File: src/rtl/imem_loader.sv
// imem_loader: turns a length-prefixed byte stream into little-endian 32-bit
// instruction-memory writes at consecutive word addresses. The core is held in
// reset (cpu_rst low) until the whole image has been written.
module imem_loader #(
  parameter int ADDR_WIDTH = 10,
  parameter int BASE_ADDR  = 0
) (
  input  logic                  clk,
  input  logic                  rst,       // asynchronous, active low
  input  logic                  start,
  input  logic                  in_valid,
  input  logic [7:0]            in_data,
  output logic                  in_ready,
  output logic                  wr_en,
  output logic [ADDR_WIDTH-1:0] wr_addr,
  output logic [31:0]           wr_data,
  output logic                  busy,
  output logic                  done,
  output logic                  err,
  output logic                  cpu_rst
);

  // Word counter must hold any 16-bit length and also supply ADDR_WIDTH address bits.
  localparam int CW = (ADDR_WIDTH > 16) ? ADDR_WIDTH : 16;
  // Largest image that fits between BASE_ADDR and the top of memory.
  localparam logic [32:0] MAX_WORDS = (33'd1 << ADDR_WIDTH) - 33'(BASE_ADDR);

  // S_FLUSH is the cycle carrying the final write strobe, so DONE follows it.
  typedef enum logic [2:0] {
    S_IDLE,
    S_LEN_LO,
    S_LEN_HI,
    S_DATA,
    S_FLUSH,
    S_DONE,
    S_ERR
  } state_e;

  state_e                state_q, state_d;
  logic [7:0]            len_lo_q, len_lo_d;
  logic [15:0]           len_q, len_d;
  logic [CW-1:0]         word_cnt_q, word_cnt_d;
  logic [1:0]            byte_cnt_q, byte_cnt_d;
  logic [23:0]           asm_q, asm_d;
  logic                  wr_en_q, wr_en_d;
  logic [ADDR_WIDTH-1:0] wr_addr_q, wr_addr_d;
  logic [31:0]           wr_data_q, wr_data_d;

  logic                  accept;
  logic [15:0]           n_hdr;
  logic [CW-1:0]         word_cnt_inc;

  assign accept       = in_valid && in_ready;
  assign n_hdr        = {in_data, len_lo_q};
  assign word_cnt_inc = word_cnt_q + CW'(1);

  // Status outputs decode straight from the state register.
  assign in_ready = (state_q == S_LEN_LO) || (state_q == S_LEN_HI) || (state_q == S_DATA);
  assign busy     = in_ready || (state_q == S_FLUSH);
  assign done     = (state_q == S_DONE);
  assign err      = (state_q == S_ERR);
  assign cpu_rst  = done;
  assign wr_en    = wr_en_q;
  assign wr_addr  = wr_addr_q;
  assign wr_data  = wr_data_q;

  // Next-state, header capture, byte assembly and write-strobe generation.
  always_comb begin
    // NOTE: every variable gets a default before the case so no path leaves it unassigned (no latches).
    state_d    = state_q;
    len_lo_d   = len_lo_q;
    len_d      = len_q;
    word_cnt_d = word_cnt_q;
    byte_cnt_d = byte_cnt_q;
    asm_d      = asm_q;
    wr_en_d    = 1'b0;
    wr_addr_d  = wr_addr_q;
    wr_data_d  = wr_data_q;

    unique case (state_q)
      S_IDLE, S_DONE, S_ERR: begin
        if (start) begin
          state_d    = S_LEN_LO;
          len_lo_d   = '0;
          len_d      = '0;
          word_cnt_d = '0;
          byte_cnt_d = '0;
          asm_d      = '0;
        end
      end
      S_LEN_LO: begin
        if (accept) begin
          len_lo_d = in_data;
          state_d  = S_LEN_HI;
        end
      end
      S_LEN_HI: begin
        if (accept) begin
          len_d = n_hdr;
          if ((n_hdr == 16'd0) || (33'(n_hdr) > MAX_WORDS)) begin
            state_d = S_ERR;
          end else begin
            state_d = S_DATA;
          end
        end
      end
      S_DATA: begin
        if (accept) begin
          byte_cnt_d = byte_cnt_q + 2'd1;
          unique case (byte_cnt_q)
            2'd0: asm_d[7:0]   = in_data;
            2'd1: asm_d[15:8]  = in_data;
            2'd2: asm_d[23:16] = in_data;
            default: begin
              wr_en_d    = 1'b1;
              wr_data_d  = {in_data, asm_q};
              wr_addr_d  = ADDR_WIDTH'(BASE_ADDR) + word_cnt_q[ADDR_WIDTH-1:0];
              word_cnt_d = word_cnt_inc;
              if (word_cnt_inc == CW'(len_q)) begin
                state_d = S_FLUSH;
              end
            end
          endcase
        end
      end
      S_FLUSH: state_d = S_DONE;
      default: state_d = S_IDLE;
    endcase
  end

  // State and datapath registers, all cleared by the asynchronous reset.
  always_ff @(posedge clk or negedge rst) begin
    if (!rst) begin
      state_q    <= S_IDLE;
      len_lo_q   <= '0;
      len_q      <= '0;
      word_cnt_q <= '0;
      byte_cnt_q <= '0;
      asm_q      <= '0;
      wr_en_q    <= 1'b0;
      wr_addr_q  <= '0;
      wr_data_q  <= '0;
    end else begin
      // NOTE: non-blocking assignments so every flop samples pre-edge values.
      state_q    <= state_d;
      len_lo_q   <= len_lo_d;
      len_q      <= len_d;
      word_cnt_q <= word_cnt_d;
      byte_cnt_q <= byte_cnt_d;
      asm_q      <= asm_d;
      wr_en_q    <= wr_en_d;
      wr_addr_q  <= wr_addr_d;
      wr_data_q  <= wr_data_d;
    end
  end

endmodule

File: config.mk
export PLATFORM = ihp-sg13g2
export DESIGN_NAME = imem_loader
export DESIGN_NICKNAME = d
export VERILOG_FILES = /design/src/rtl/imem_loader.sv
export SDC_FILE = /design/constraint.sdc
export NUM_CORES = 1
export LEC_CHECK = 0
export BUFFER_PORTS_ARGS = -buffer_cell sg13g2_buf_2
export CAP_MARGIN = 10
export CORE_UTILIZATION = 59
export CTS_CLUSTER_SIZE = 6
export DETAILED_ROUTE_END_ITERATION = 10
export PLACE_DENSITY_LB_ADDON = 0.2
export SETUP_SLACK_MARGIN = 0.1
export SLEW_MARGIN = 40
export SYNTH_ARGS = -nofsm -noshare
export SYNTH_HDL_FRONTEND = slang
export SYNTH_SLANG_ARGS = --single-unit
export TNS_END_PERCENT = 20
File: constraint.sdc
create_clock -name clk -period 1.65 [get_ports clk]
set_clock_uncertainty 0.1 [all_clocks]
set_input_delay 0.0825 -clock clk [delete_from_list [all_inputs] [get_ports clk]]
set_output_delay 0.0825 -clock clk [all_outputs]
set_load 0.01 [all_outputs]
Word level (Yosys, flattened, before mapping) --
Index checks and enable logic that the tools add are counted.
Storage, ports and cells: bits of input ports 12, register bits after elaboration 112, output and inout bits 48
Cells by class: bitwise gates (word level) 1, multiplexer cells 29, add/sub/neg operators 2, reductions and logical operators 22, $lt $le $gt $ge 1, equal/unequal tests 18
Operators with widths (count):
- 16-bit 2-to-1 mux | 4
- 16-bit case mux with 2 select lines | 2
- 24-bit 2-to-1 mux | 2
- 24-bit case mux with 2 select lines | 1
- 8-bit 2-to-1 mux | 5
- 3-bit 2-to-1 mux | 7
- 16-bit by 1-bit adder with 16-bit output, second input constant | 1
- 16-bit equality test | 1
- 16-bit by 11-bit > comparator with 1-bit output, second input constant | 1
- 16-bit zero test | 1
- 8-bit case mux with 2 select lines | 1
- 4-bit AND reduction | 4
- 3-bit case mux with 5 select lines | 1
- 3-bit AND reduction | 4
- 2-bit inequality test, second input constant | 5
- 3-bit equality test, second input constant | 3
- 2-bit by 1-bit inequality test with 1-bit output, second input constant | 4
- 3-bit by 2-bit equality test with 1-bit output, second input constant | 2
- 6-bit AND reduction | 1
- 2-bit nonzero test | 3
- 3-bit OR reduction | 2
- 1-bit logical OR | 4
- 2-bit 2-to-1 mux | 2
- 2-bit case mux with 2 select lines | 1
- other kinds (9) | 11

Logic depth before layout (Yosys ltp) --
Gate-level depths: netlist of run 1.
depth in word-level cells 6, mapped depth 10

Least setup slack after synthesis of run 1 --
Ideal clock, no wire load.
path type flip-flop to flip-flop, from register word_cnt_q[6], to register state_q[2], clock period less this slack 1.461 ns, cell stages (with the launch flop) 10, required time 1.433 ns, buffers on the path 3, data arrival time 1.244 ns, slack 0.189 ns, cell sequence dfrbpq_1 > buf_16 > and4_1 > buf_8 > and4_1 > buf_8 > xnor2_1 > a221oi_1 > nor4_2 > a21o_1
On the way: cells in the longest elaborated chain, start to end 4
Ends and longest elaborated chain:
- from (decl) | RTL line 42 | logic [CW-1:0] word_cnt_q, word_cnt_d;
- from (signal assigned) | RTL line 148 | word_cnt_q <= word_cnt_d;
- 16-bit by 1-bit adder with 16-bit output | RTL line 55 | assign word_cnt_inc = word_cnt_q + CW'(1);
- 16-bit equality test | RTL line 119 | if (word_cnt_inc == CW'(len_q)) begin
- 2-bit by 1-bit inequality test with 1-bit output (no source line)
- 6-bit AND reduction (no source line)
- to (signal assigned) | RTL line 145 | state_q <= state_d;
- to (decl) | RTL line 39 | state_e state_q, state_d;
Every way passes these cells. A chain may end at the register's enable or synchronous reset.

Worst setup path after layout of run 1 --
from register word_cnt_q[3], to register state_q[2]
Same word-level chain as after synthesis.

==> summary.md, run 1 <==
| Metric | Value |
|---|---|
| Status | finished with violations |
| Failing checks | fanout limit |
| Max-fanout violation count | 1 |
| Worst slew pin tran | 0.299 ns |
| Flop pwr share | 60.5% |
| # IOs | 60 |
| DR WL Metal4 | 662 um |
| Setup Viol. Count Final | 0 |
| Crit-path cells | and4_2 > and4_1 > xnor2_1 > nand4_1 > nor4_2 > a21o_1 |
| Area grow syn2layout | 10.9% |
| Int Power | 6490 uW |
| Via count | 4429 |
| RSZ-0062 raised after global routing | true |
| Max Cap Viol | 0 |
| Total grt overflow | 0 |
| # DRC | 0 |
| Worst VDD drop | 8.14 mV |
| Hold Fails Final Rpt | 0 |
| Synth unique cells | 36 |
| Cell count of the worst reg-to-reg path | 6 |
| Crit Path Max Fanout | 5 |
| Fraction of layout cells with a size suffix above 1 | 16.6% |
| Top cell type by total area after synthesis | dfrbpq_1 |
| # rows | 34 |
| Register area share after synthesis | 53.3% |
| Arr. time, crit path | 1.63 ns |
| TritonCTS clock tree | done |
| HP Class | reg -> reg |
| Hold path startpoint | wr_addr[8] |
| DR vias/cell | 6.39 |
| Psw | 2100 uW |
| Ys Warns | 1 |
| Syn nets | 590 |
| Setup TNS | 0 ns |
| Worst r2r src | word_cnt_q[3] |
| Routed wire length per instance | 26.0 um |
| Area contributors post-synth | dfrbpq_1 (53%), o21ai_1 (7.6%), mux2_1 (7.4%), nand2_1 (7.1%), buf_2 (2.1%) |
| Worst setup SP type | register |
| CTS Buf Count | 17 |
| Tap cells | 0 |
| Worst Path Required | 1.77 ns |
| Synth Area per Inst | 17.8 um2 |
| Cells after synthesis | 578 |
| DR pass1 iterations | 4 |
| Final Util | 67.5% |
| Pwr dens | 753 mW/mm2 |
| Dpl hpwl | 13500 um |
| Area of the core | 0.0169 mm2 |
| Antenna cells | 0 |
| FF+latch count, synth | 112 |
| Max Clock Freq | 0.664 GHz |
| Clk Latency, worst-skew pair | 0.34 ns |
| CP Launch Point | word_cnt_q[3] |
| CP endpoint kind | register |
| Crit path time final | 1.51 ns |
| Final WL | 18000 um |
| Logic pwr share | 23.9% |
| WHS Path Cells | 2 |
| Initial Utilization | 60.9% |
| First-pass GRT wire length | 28600 um |
| Metal3 routed WL | 7900 um |
| Yosys top cell area share | 53.3% |
| Die ar. | 0.0279 mm2 |
| Post-synthesis cell area | 0.0103 mm2 |
| Post-DRT Antenna Nets | 0 |
| Root buffer cell | buf_4 |
| Die W | 167 um |
| Antenna violations before repair | 0 |
| Top post-synthesis cells by count | dfrbpq_1 (112), nand2_1 (100), o21ai_1 (86), mux2_1 (42) |
| CP max stage cell | and4_2 |
| Clock share of power | 15.6% |
| Placer Congestion | 0.505 |
| Slew headroom | 88.1% |
| Cell leakage power | 0.410 uW |
| Metal2 WL | 9440 um |
| Fillers | 812 |
| Clock Tree Buf Depth | 2 |
| H-tree depth | 4 |
| Vias in the first global route | 4452 |
| Clk slew on worst S/H paths | 0.04 ns |
| GRT Util Overall | 8.77% |
| Final Net Count | 707 |
| Count of pins over their slew limit | 0 |
| Initial DRC Count | 249 |
| Largest net degree at the start of global routing | 17 |
| Die height | 167 um |
| Total clock sinks | 112 |
| Tcrit/Tclk final | 91.3% |
| Most common cell in the synthesized netlist | dfrbpq_1 |
| Switching Share | 24.5% |
| Port Buf Inserts | 59 |
| Max stage delay on crit path | 0.24 ns |
| WS Path Type | reg -> reg |
| Synth Flop Type | dfrbpq_1 |
[cell type report]
cell class | instances | area, um2 | share of cell area (%)
repair buffers | 151 | 1370 | 12.0
multi-input cells | 402 | 4080 | 35.8
inverters | 11 | 65.3 | 0.573
clock buffers | 17 | 392 | 3.44
flip-flops and latches | 112 | 5500 | 48.2
[what timing repair did]
action | in CTS | in global routing
endpoints found under the setup margin | 24 | 62
hold buffers | 11 | 0
setup buffers | 3 | 6
resized for setup | 7 | 10
pin swaps | 3 | 6
endpoints found under the hold margin | 53 | 0
[metrics by stage]
stage	setup WS, ns	hold WS (ns)	cells	area, um2	total power (uW)
3_5_place_dp	0.0950	0.177	656	10700	7230
3_3_place_gp	0.128	0.172	656	10700	7150
2_1_floorplan	0.189	0.0795	578	10300	6560
5_1_grt	0.0643	0.200	693	11400	9010
6_report	0.144	0.181	693	11400	8590
4_1_cts	0.104	0.188	687	11300	8590
[critical path, delay by kind of cell, from the launching register on]
| kind | cells | cell delay [ns] |
|---|---|---|
| AO/OA/AOI/OAI | 1 | 0.15 |
| XOR/XNOR | 1 | 0.10 |
| flip-flops | 1 | 0.22 |
| AND/OR/NAND/NOR | 4 | 0.81 |
[logic make-up (layout without fill, tap and decap cells)]
family                    after synthesis  in the layout  share of synthesized area, %
AOI/OAI and AO/OA                     122            122                          11.3
xor gates and xnor gates               14             14                          1.98
buffers and inverters                  64            179                          7.05
DFF                                   112            112                          53.3
muxes                                  43             43                          7.60
and+or+nand+nor                       223            223                          18.7
[sequential cells by signal, summed over array words and instances, names as in the netlist]
signal / flops
wr_addr: 10
len_q: 16
wr_en: 1
wr_data: 32
word_cnt_q: 16
state_q: 3
byte_cnt_q: 2
asm_q: 24
len_lo_q: 8
[layout by cell type (no fill, tap or decap), drive strengths merged, types with 5 or more instances in the layout]
master       count
dlygate4sd3     11
and2            21
nand2b          10
nor4             7
nand3           19
o21ai           86
mux2            43
and4             5
nor2b            8
nand4            7
xnor2           11
a21o             7
a22oi            5
nand2          100
nor3             8
dfrbpq         112
buf            157
nor2            25
nand3b           5
inv             11
a21oi           20
[metal layers]
metal / vias to the layer above / global-route usage (%) / share of wire (%)
Metal1: 2291 / - / -
Metal2: 2028 / 22.7 / 52
Metal3: 110 / 13.5 / 44
Metal4: 0 / 0.0491 / 3.7
Metal5: - / 0 / 0
[path summary, 6_finish.rpt]
kind | endpoint | slack (ns)
max | state_q[2] | 0.14
min | wr_addr[8] | 0.18
max reg2reg | state_q[2] | 0.14
min reg2reg | wr_addr[8] | 0.18
max in group asynchronous | word_cnt_q[0] | 0.69
min in group asynchronous | len_lo_q[0] | 0.23
[power groups by stage]
stage / clock network [uW] / logic (uW) / registers [uW]
global route: 1460 / 2280 / 5260
CTS: 1370 / 2030 / 5190
finish: 1340 / 2050 / 5200
global placement: 0 / 1930 / 5220
floorplan: 0 / 1410 / 5160
detailed placement: 0 / 1990 / 5240
Power figures use the tool's default switching activity.
==> run 2: changes to the inputs <==
PLACE_DENSITY = 0.91   (was default)
PLACE_DENSITY_LB_ADDON = default   (was 0.2)
==> run 2 against run 1 <==
  * Sequential cell count is the same
  * Sequential power about the same
  * Critical path type unchanged
  * Largest cell class unchanged
  * Largest power group unchanged
  * Cell area is 0.38% higher
  * The run still ends with fanout limit unresolved
==> summary.md, run 2 (synthesized netlist as in run 1, its figures left out) <==
| Metric | Value |
|---|---|
| Cell leakage power | 0.421 uW (+2.8%) |
| Area of the multi-input gates | 0.00409 mm2 (about the same) |
| CP Launch Point | word_cnt_q[3] |
| Initial Utilization | 60.9% (unchanged) |
| Post-DRT Antenna Nets | 0 (unchanged) |
| WHS Path Cells | 2 (unchanged) |
| Max Cap Viol | 0 (unchanged) |
| Arr. time, crit path | 1.65 ns (+0.02 ns) |
| TritonCTS clock tree | done |
| Clk slew on worst S/H paths | 0.04 ns (about the same) |
| Total grt overflow | 0 (unchanged) |
| Clk Latency, worst-skew pair | 0.34 ns (about the same) |
| # rows | 34 (unchanged) |
| Root buffer cell | buf_4 |
| Largest net degree at the start of global routing | 17 (unchanged) |
| Crit path time final | 1.52 ns (+0.0187 ns) |
| Tap cells | 0 (unchanged) |
| Clock Tree Buf Depth | 2 (unchanged) |
| Area of the core | 0.0169 mm2 (unchanged) |
| Final Instance Area | 0.0115 mm2 (+0.38%) |
| Cell count of the worst reg-to-reg path | 6 (unchanged) |
| Worst Path Required | 1.77 ns (about the same) |
| H-tree depth | 4 (unchanged) |
| Crit Path Max Fanout | 7 (+2) |
| # DRC | 0 (unchanged) |
| Worst setup path end | state_q[2] |
| Port Buf Inserts | 59 (unchanged) |
| Total clock sinks | 112 (unchanged) |
| WS Path Type | reg -> reg |
| Setup TNS | 0 ns (unchanged) |
| Count of pins over their slew limit | 0 (unchanged) |
| HP Class | reg -> reg |
| GRT Util Overall | 9.24% (+0.47 points) |
| Final Net Count | 710 (+0.42%) |
| Final WL | 19100 um (+6.1%) |
| Worst VDD drop | 12.0 mV (+48%) |
| Vias in the first global route | 4523 (+1.6%) |
| CTS Buf Count | 17 (unchanged) |
| Placer Congestion | 0.490 (-3.0%) |
| Post-DP Area | 0.0107 mm2 (about the same) |
| Fraction of layout cells with a size suffix above 1 | 17.1% (+0.50 points) |
| Max reg flops | 32 (unchanged) |
| RSZ-0062 raised after global routing | true |
| Worst slew pin tran | 0.248 ns (-0.0509 ns) |
| DR pass1 iterations | 4 (unchanged) |
| Hold Fails Final Rpt | 0 (unchanged) |
| Die height | 167 um (unchanged) |
| Max Clock Freq | 0.656 GHz (-1.2%) |
| Setup Viol. Count Final | 0 (unchanged) |
| Status | finished with violations |
| DR vias/cell | 6.63 (+3.8%) |
| Slew headroom | 90.1% (+2.0 points) |
| Highest-count cells in the layout ignoring fill and taps | dfrbpq_1 (104), nand2_1 (100), o21ai_1 (86) |
| Antenna violations before repair | 0 (unchanged) |
| Die ar. | 0.0279 mm2 (unchanged) |
| Initial DRC Count | 356 (+43%) |
| Via count | 4616 (+4.2%) |
| Fillers | 748 (-7.9%) |
| Antenna cells | 0 (unchanged) |
| Die W | 167 um (unchanged) |
| Register cell area after layout | 0.00550 mm2 (about the same) |
| First-pass GRT wire length | 30000 um (+4.7%) |
| Crit Reg-Reg Endpoint | state_q[2] |
| Worst setup SP type | register |
| # IOs | 60 (unchanged) |
| Leading cell type in the layout, fill and taps excluded | dfrbpq_1 |
| Worst r2r src | word_cnt_q[3] |
| Routed wire length per instance | 27.4 um (+5.6%) |
| R2R Setup Slk | 0.13 ns (-0.02 ns) |
| Failing checks | fanout limit |
| Dpl hpwl | 14400 um (+6.4%) |
| Tcrit/Tclk final | 92.4% (+1.1 points) |
| CP endpoint kind | register |
| Area grow syn2layout | 11.3% |
| Max-fanout violation count | 1 (unchanged) |
| Pwr dens | 755 mW/mm2 (+0.33%) |
==> run 2: layout make-up <==
cell class / count / area share, %
sequential: 112 / 48.0
multi-input combinational: 402 / 35.7
timing repair buffer: 154 / 12.3
clock buffer: 17 / 3.42
inverter: 11 / 0.539
==> run 2: critical path: stages, from the launching register on <==
cell      delay, ns
dfrbpq_2       0.22
and4_2         0.23
and4_1         0.20
xnor2_1        0.11
nand4_1        0.16
nor4_2         0.23
a21o_1         0.16
==> run 2: how the worst min path moves through the flow <==
stage	from	slack [ns]	endpoint
final	wr_addr[8]	0.19	wr_addr[8]
after global routing	asm_q[21]	0.20	asm_q[21]
after CTS	asm_q[21]	0.19	asm_q[21]
after detailed placement	asm_q[21]	0.18	asm_q[21]
after global placement	wr_addr[8]	0.17	wr_addr[8]
after floorplan	rst	0.08	asm_q[0]
==> run 2: power breakdown <==
| part | total, uW | internal (uW) | switching (uW) |
|---|---|---|---|
| clock network | 1330 | 733 | 600 |
| logic | 2100 | 922 | 1180 |
| registers | 5220 | 4840 | 379 |
==> run 2: what timing repair did <==
action / CTS / global route
pin swaps: 1 / 11
gates resized for setup: 5 / 19
hold buffers: 11 / 0
endpoints found under the setup margin: 42 / 70
hold endpoints to repair: 54 / 0
setup buffers: 2 / 9
==> run 2: metal layers <==
layer / routed length, um / vias up / GRT usage, %
Metal1: - / 2295 / -
Metal2: 10400 / 2143 / 25.2
Metal3: 7710 / 174 / 12.8
Metal4: 979 / 4 / 0.556
Metal5: 51 / - / 0
==> run 2: stage by stage <==
stage	utilization (%)	instances	total power [uW]	setup slack (ns)	hold slack, ns
final	67.7	696	8650	0.125	0.186
after global routing	67.7	696	9040	0.0723	0.205
after CTS	67.0	687	8610	0.0882	0.185
after detailed placement	63.4	657	7250	0.0518	0.176
after global placement	63.4	657	7110	0.122	0.174
after floorplan	-	578	6560	0.189	0.0795
==> run 3: changes to the inputs <==
PLACE_DENSITY = 0.81   (was 0.91)
==> run 3 against run 2 <==
  * The run still ends with fanout limit unresolved
  * Wire length fell by 4.4%
  * Worst hold slack got worse by 0.0026 ns
  * Cell area is 0.36% higher
  * Core utilization is 0.25 points higher
  * Sequential share of layout area down 0.17 points
  * Non-clock buffer count up 3
  * Via count decreased by 3.6%
  * Total power is 0.44% lower
  * Fmax down 2.2%
  * Global-route usage is 0.33 points lower
  * Clock-buffer cell count did not move
  * Critical endpoint is now state_q[1]
  * Largest power group unchanged
==> summary.md, run 3 (synthesized netlist as in run 1, its figures left out) <==
| Metric | Value |
|---|---|
| WP depth | 6 (unchanged) |
| Cell mode on critical path | nor4_2 |
| Largest net degree at the start of global routing | 17 (unchanged) |
| Metal3 routed WL | 7980 um (+3.5%) |
| Hold Fails Final Rpt | 0 (unchanged) |
| Initial DRC Count | 314 (-12%) |
| Die W | 167 um (unchanged) |
| Slew headroom | 89.7% (-0.42 points) |
| Crit Path Max Fanout | 8 (+1) |
| Port Buf Inserts | 59 (unchanged) |
| Tcrit/Tclk final | 94.4% (+2.0 points) |
| Max Clock Freq | 0.642 GHz (-2.2%) |
| Routed wire length per instance | 26.1 um (-4.8%) |
| Fraction of layout cells with a size suffix above 1 | 17.5% (+0.36 points) |
| Cells after DPL | 654 (-0.46%) |
| GRT Util Overall | 8.91% (-0.33 points) |
| Max stage delay on crit path | 0.25 ns (+0.02 ns) |
| CP endpoint kind | register |
| Area of the core | 0.0169 mm2 (unchanged) |
| Area of the multi-input gates | 0.00411 mm2 (+0.58%) |
| Highest-count cells in the layout ignoring fill and taps | dfrbpq_1 (104), nand2_1 (100), o21ai_1 (86) |
| RSZ-0062 raised after global routing | true |
| WP buf/inv | 0 (unchanged) |
| Max-fanout violation count | 1 (unchanged) |
| Hold_ws | 0.184 ns (-0.00256 ns) |
| Antenna cells | 0 (unchanged) |
| Setup TNS | 0 ns (unchanged) |
| Worst VDD drop | 11.4 mV (-5.3%) |
| Pwr dens | 749 mW/mm2 (-0.80%) |
| Max reg flops | 32 (unchanged) |
| Clk Latency, worst-skew pair | 0.34 ns (about the same) |
| Max Cap Viol | 0 (unchanged) |
| WS Path Type | reg -> reg |
| DR WL Metal4 | 833 um (-15%) |
| Metal3 Use GR | 13.9% (+1.1 points) |
| Grt Metal2 use | 22.7% (-2.5 points) |
| Area grow syn2layout | 11.7% |
| HP Class | reg -> reg |
| Overall Power | 8610 uW (-0.44%) |
| Dpl hpwl | 13700 um (-4.4%) |
| Fillers | 772 (+3.2%) |
| # IOs | 60 (unchanged) |
| DR pass1 iterations | 5 (+1) |
| Metal2 WL | 9440 um (-8.8%) |
| H-tree depth | 4 (unchanged) |
| Count of pins over their slew limit | 0 (unchanged) |
| CP max stage cell | nand3_1 |
| Register cell area after layout | 0.00550 mm2 (unchanged) |
| WHS Path Cells | 2 (unchanged) |
| Tap cells | 0 (unchanged) |
| Cell count of the worst reg-to-reg path | 6 (unchanged) |
| Post-DRT Antenna Nets | 0 (unchanged) |
| Die ar. | 0.0279 mm2 (unchanged) |
| Final Net Count | 713 (+0.42%) |
| Clock Tree Buf Depth | 2 (unchanged) |
| Total grt overflow | 0 (unchanged) |
| Final Util | 68.0% (+0.25 points) |
| Cell leakage power | 0.414 uW (-1.8%) |
| Status | finished with violations |
| Crit path time final | 1.56 ns (+0.0337 ns) |
| Crit-path cells | nand3_1 > nor4_2 > or3_1 > nand4_1 > nor4_2 > a21oi_1 |
| Worst setup SP type | register |
| Failing checks | fanout limit |
| Setup Viol. Count Final | 0 (unchanged) |
| # rows | 34 (unchanged) |
| # DRC | 0 (unchanged) |
| Die height | 167 um (unchanged) |
| Total clock sinks | 112 (unchanged) |
| TritonCTS clock tree | done |
| Initial Utilization | 60.9% (unchanged) |
| Vias in the first global route | 4393 (-2.9%) |
| CP delay by family, top | simple AND/OR/NAND/NOR gates |
| Busiest layer in global routing | Metal2 |
| First-pass GRT wire length | 28900 um (-3.6%) |
| Worst slew pin tran | 0.259 ns (+0.0104 ns) |
| Post-route non-filler standard cell count | 699 (+0.43%) |
| Worst Path Required | 1.75 ns (-0.02 ns) |
| DR vias/cell | 6.37 (-4.0%) |
| Via count | 4450 (-3.6%) |
| Leading cell type in the layout, fill and taps excluded | dfrbpq_1 |
| CTS Buf Count | 17 (unchanged) |
| Root buffer cell | buf_4 |
| Arr. time, crit path | 1.66 ns (about the same) |
| Antenna violations before repair | 0 (unchanged) |
| Placer Congestion | 0.516 (+5.3%) |
| Metal4 GRT Util | 0.115% (-0.44 points) |
| Clk slew on worst S/H paths | 0.04 ns (about the same) |
| Final WL | 18300 um (-4.4%) |
-- run 3: cell type report --
cell class | count | area share [%]
repair buffers | 157 | 12.4
clock buffers | 17 | 3.41
multi-input cells | 402 | 35.8
flip-flops and latches | 112 | 47.9
inverters | 11 | 0.568
-- run 3: worst paths after layout --
kind / from / slack [ns] / to
setup / recovery: word_cnt_q[2] / 0.09 / state_q[1]
hold / removal: wr_addr[8] / 0.18 / wr_addr[8]
setup reg to reg: word_cnt_q[2] / 0.09 / state_q[1]
hold reg to reg: wr_addr[8] / 0.18 / wr_addr[8]
max in group asynchronous: rst / 0.66 / len_lo_q[5]
min in group asynchronous: rst / 0.25 / asm_q[0]
-- run 3: per-stage QoR --
step	cell area (um2)	setup WS (ns)
finish	11500	0.0916
detailed placement	10700	0.0673
global route	11500	0.0378
floorplan	10300	0.189
CTS	11300	0.0811
global placement	10700	0.156
-- run 3: repair_timing --
action	4_1_cts	5_1_grt
setup buffers	0	17
hold endpoints to repair	55	0
resized for setup	1	22
pin swaps	0	16
setup endpoints to repair	19	80
hold buffers	11	0
-- run 3: tightest hold or removal path, stage by stage (launching register included) --
cell	delay, ns
dfrbpq_1	0.18
nand2_1	0.04
o21ai_1	0.04
-- run 3: where the power goes --
group	internal (uW)	switching (uW)
combinational	938	1140
sequential	4840	369
clock	732	600
-- run 3: metal layers --
layer,share of wire [%],up-vias
Metal5,0,-
Metal4,4.6,0
Metal3,44,138
Metal2,52,2021
Metal1,-,2291
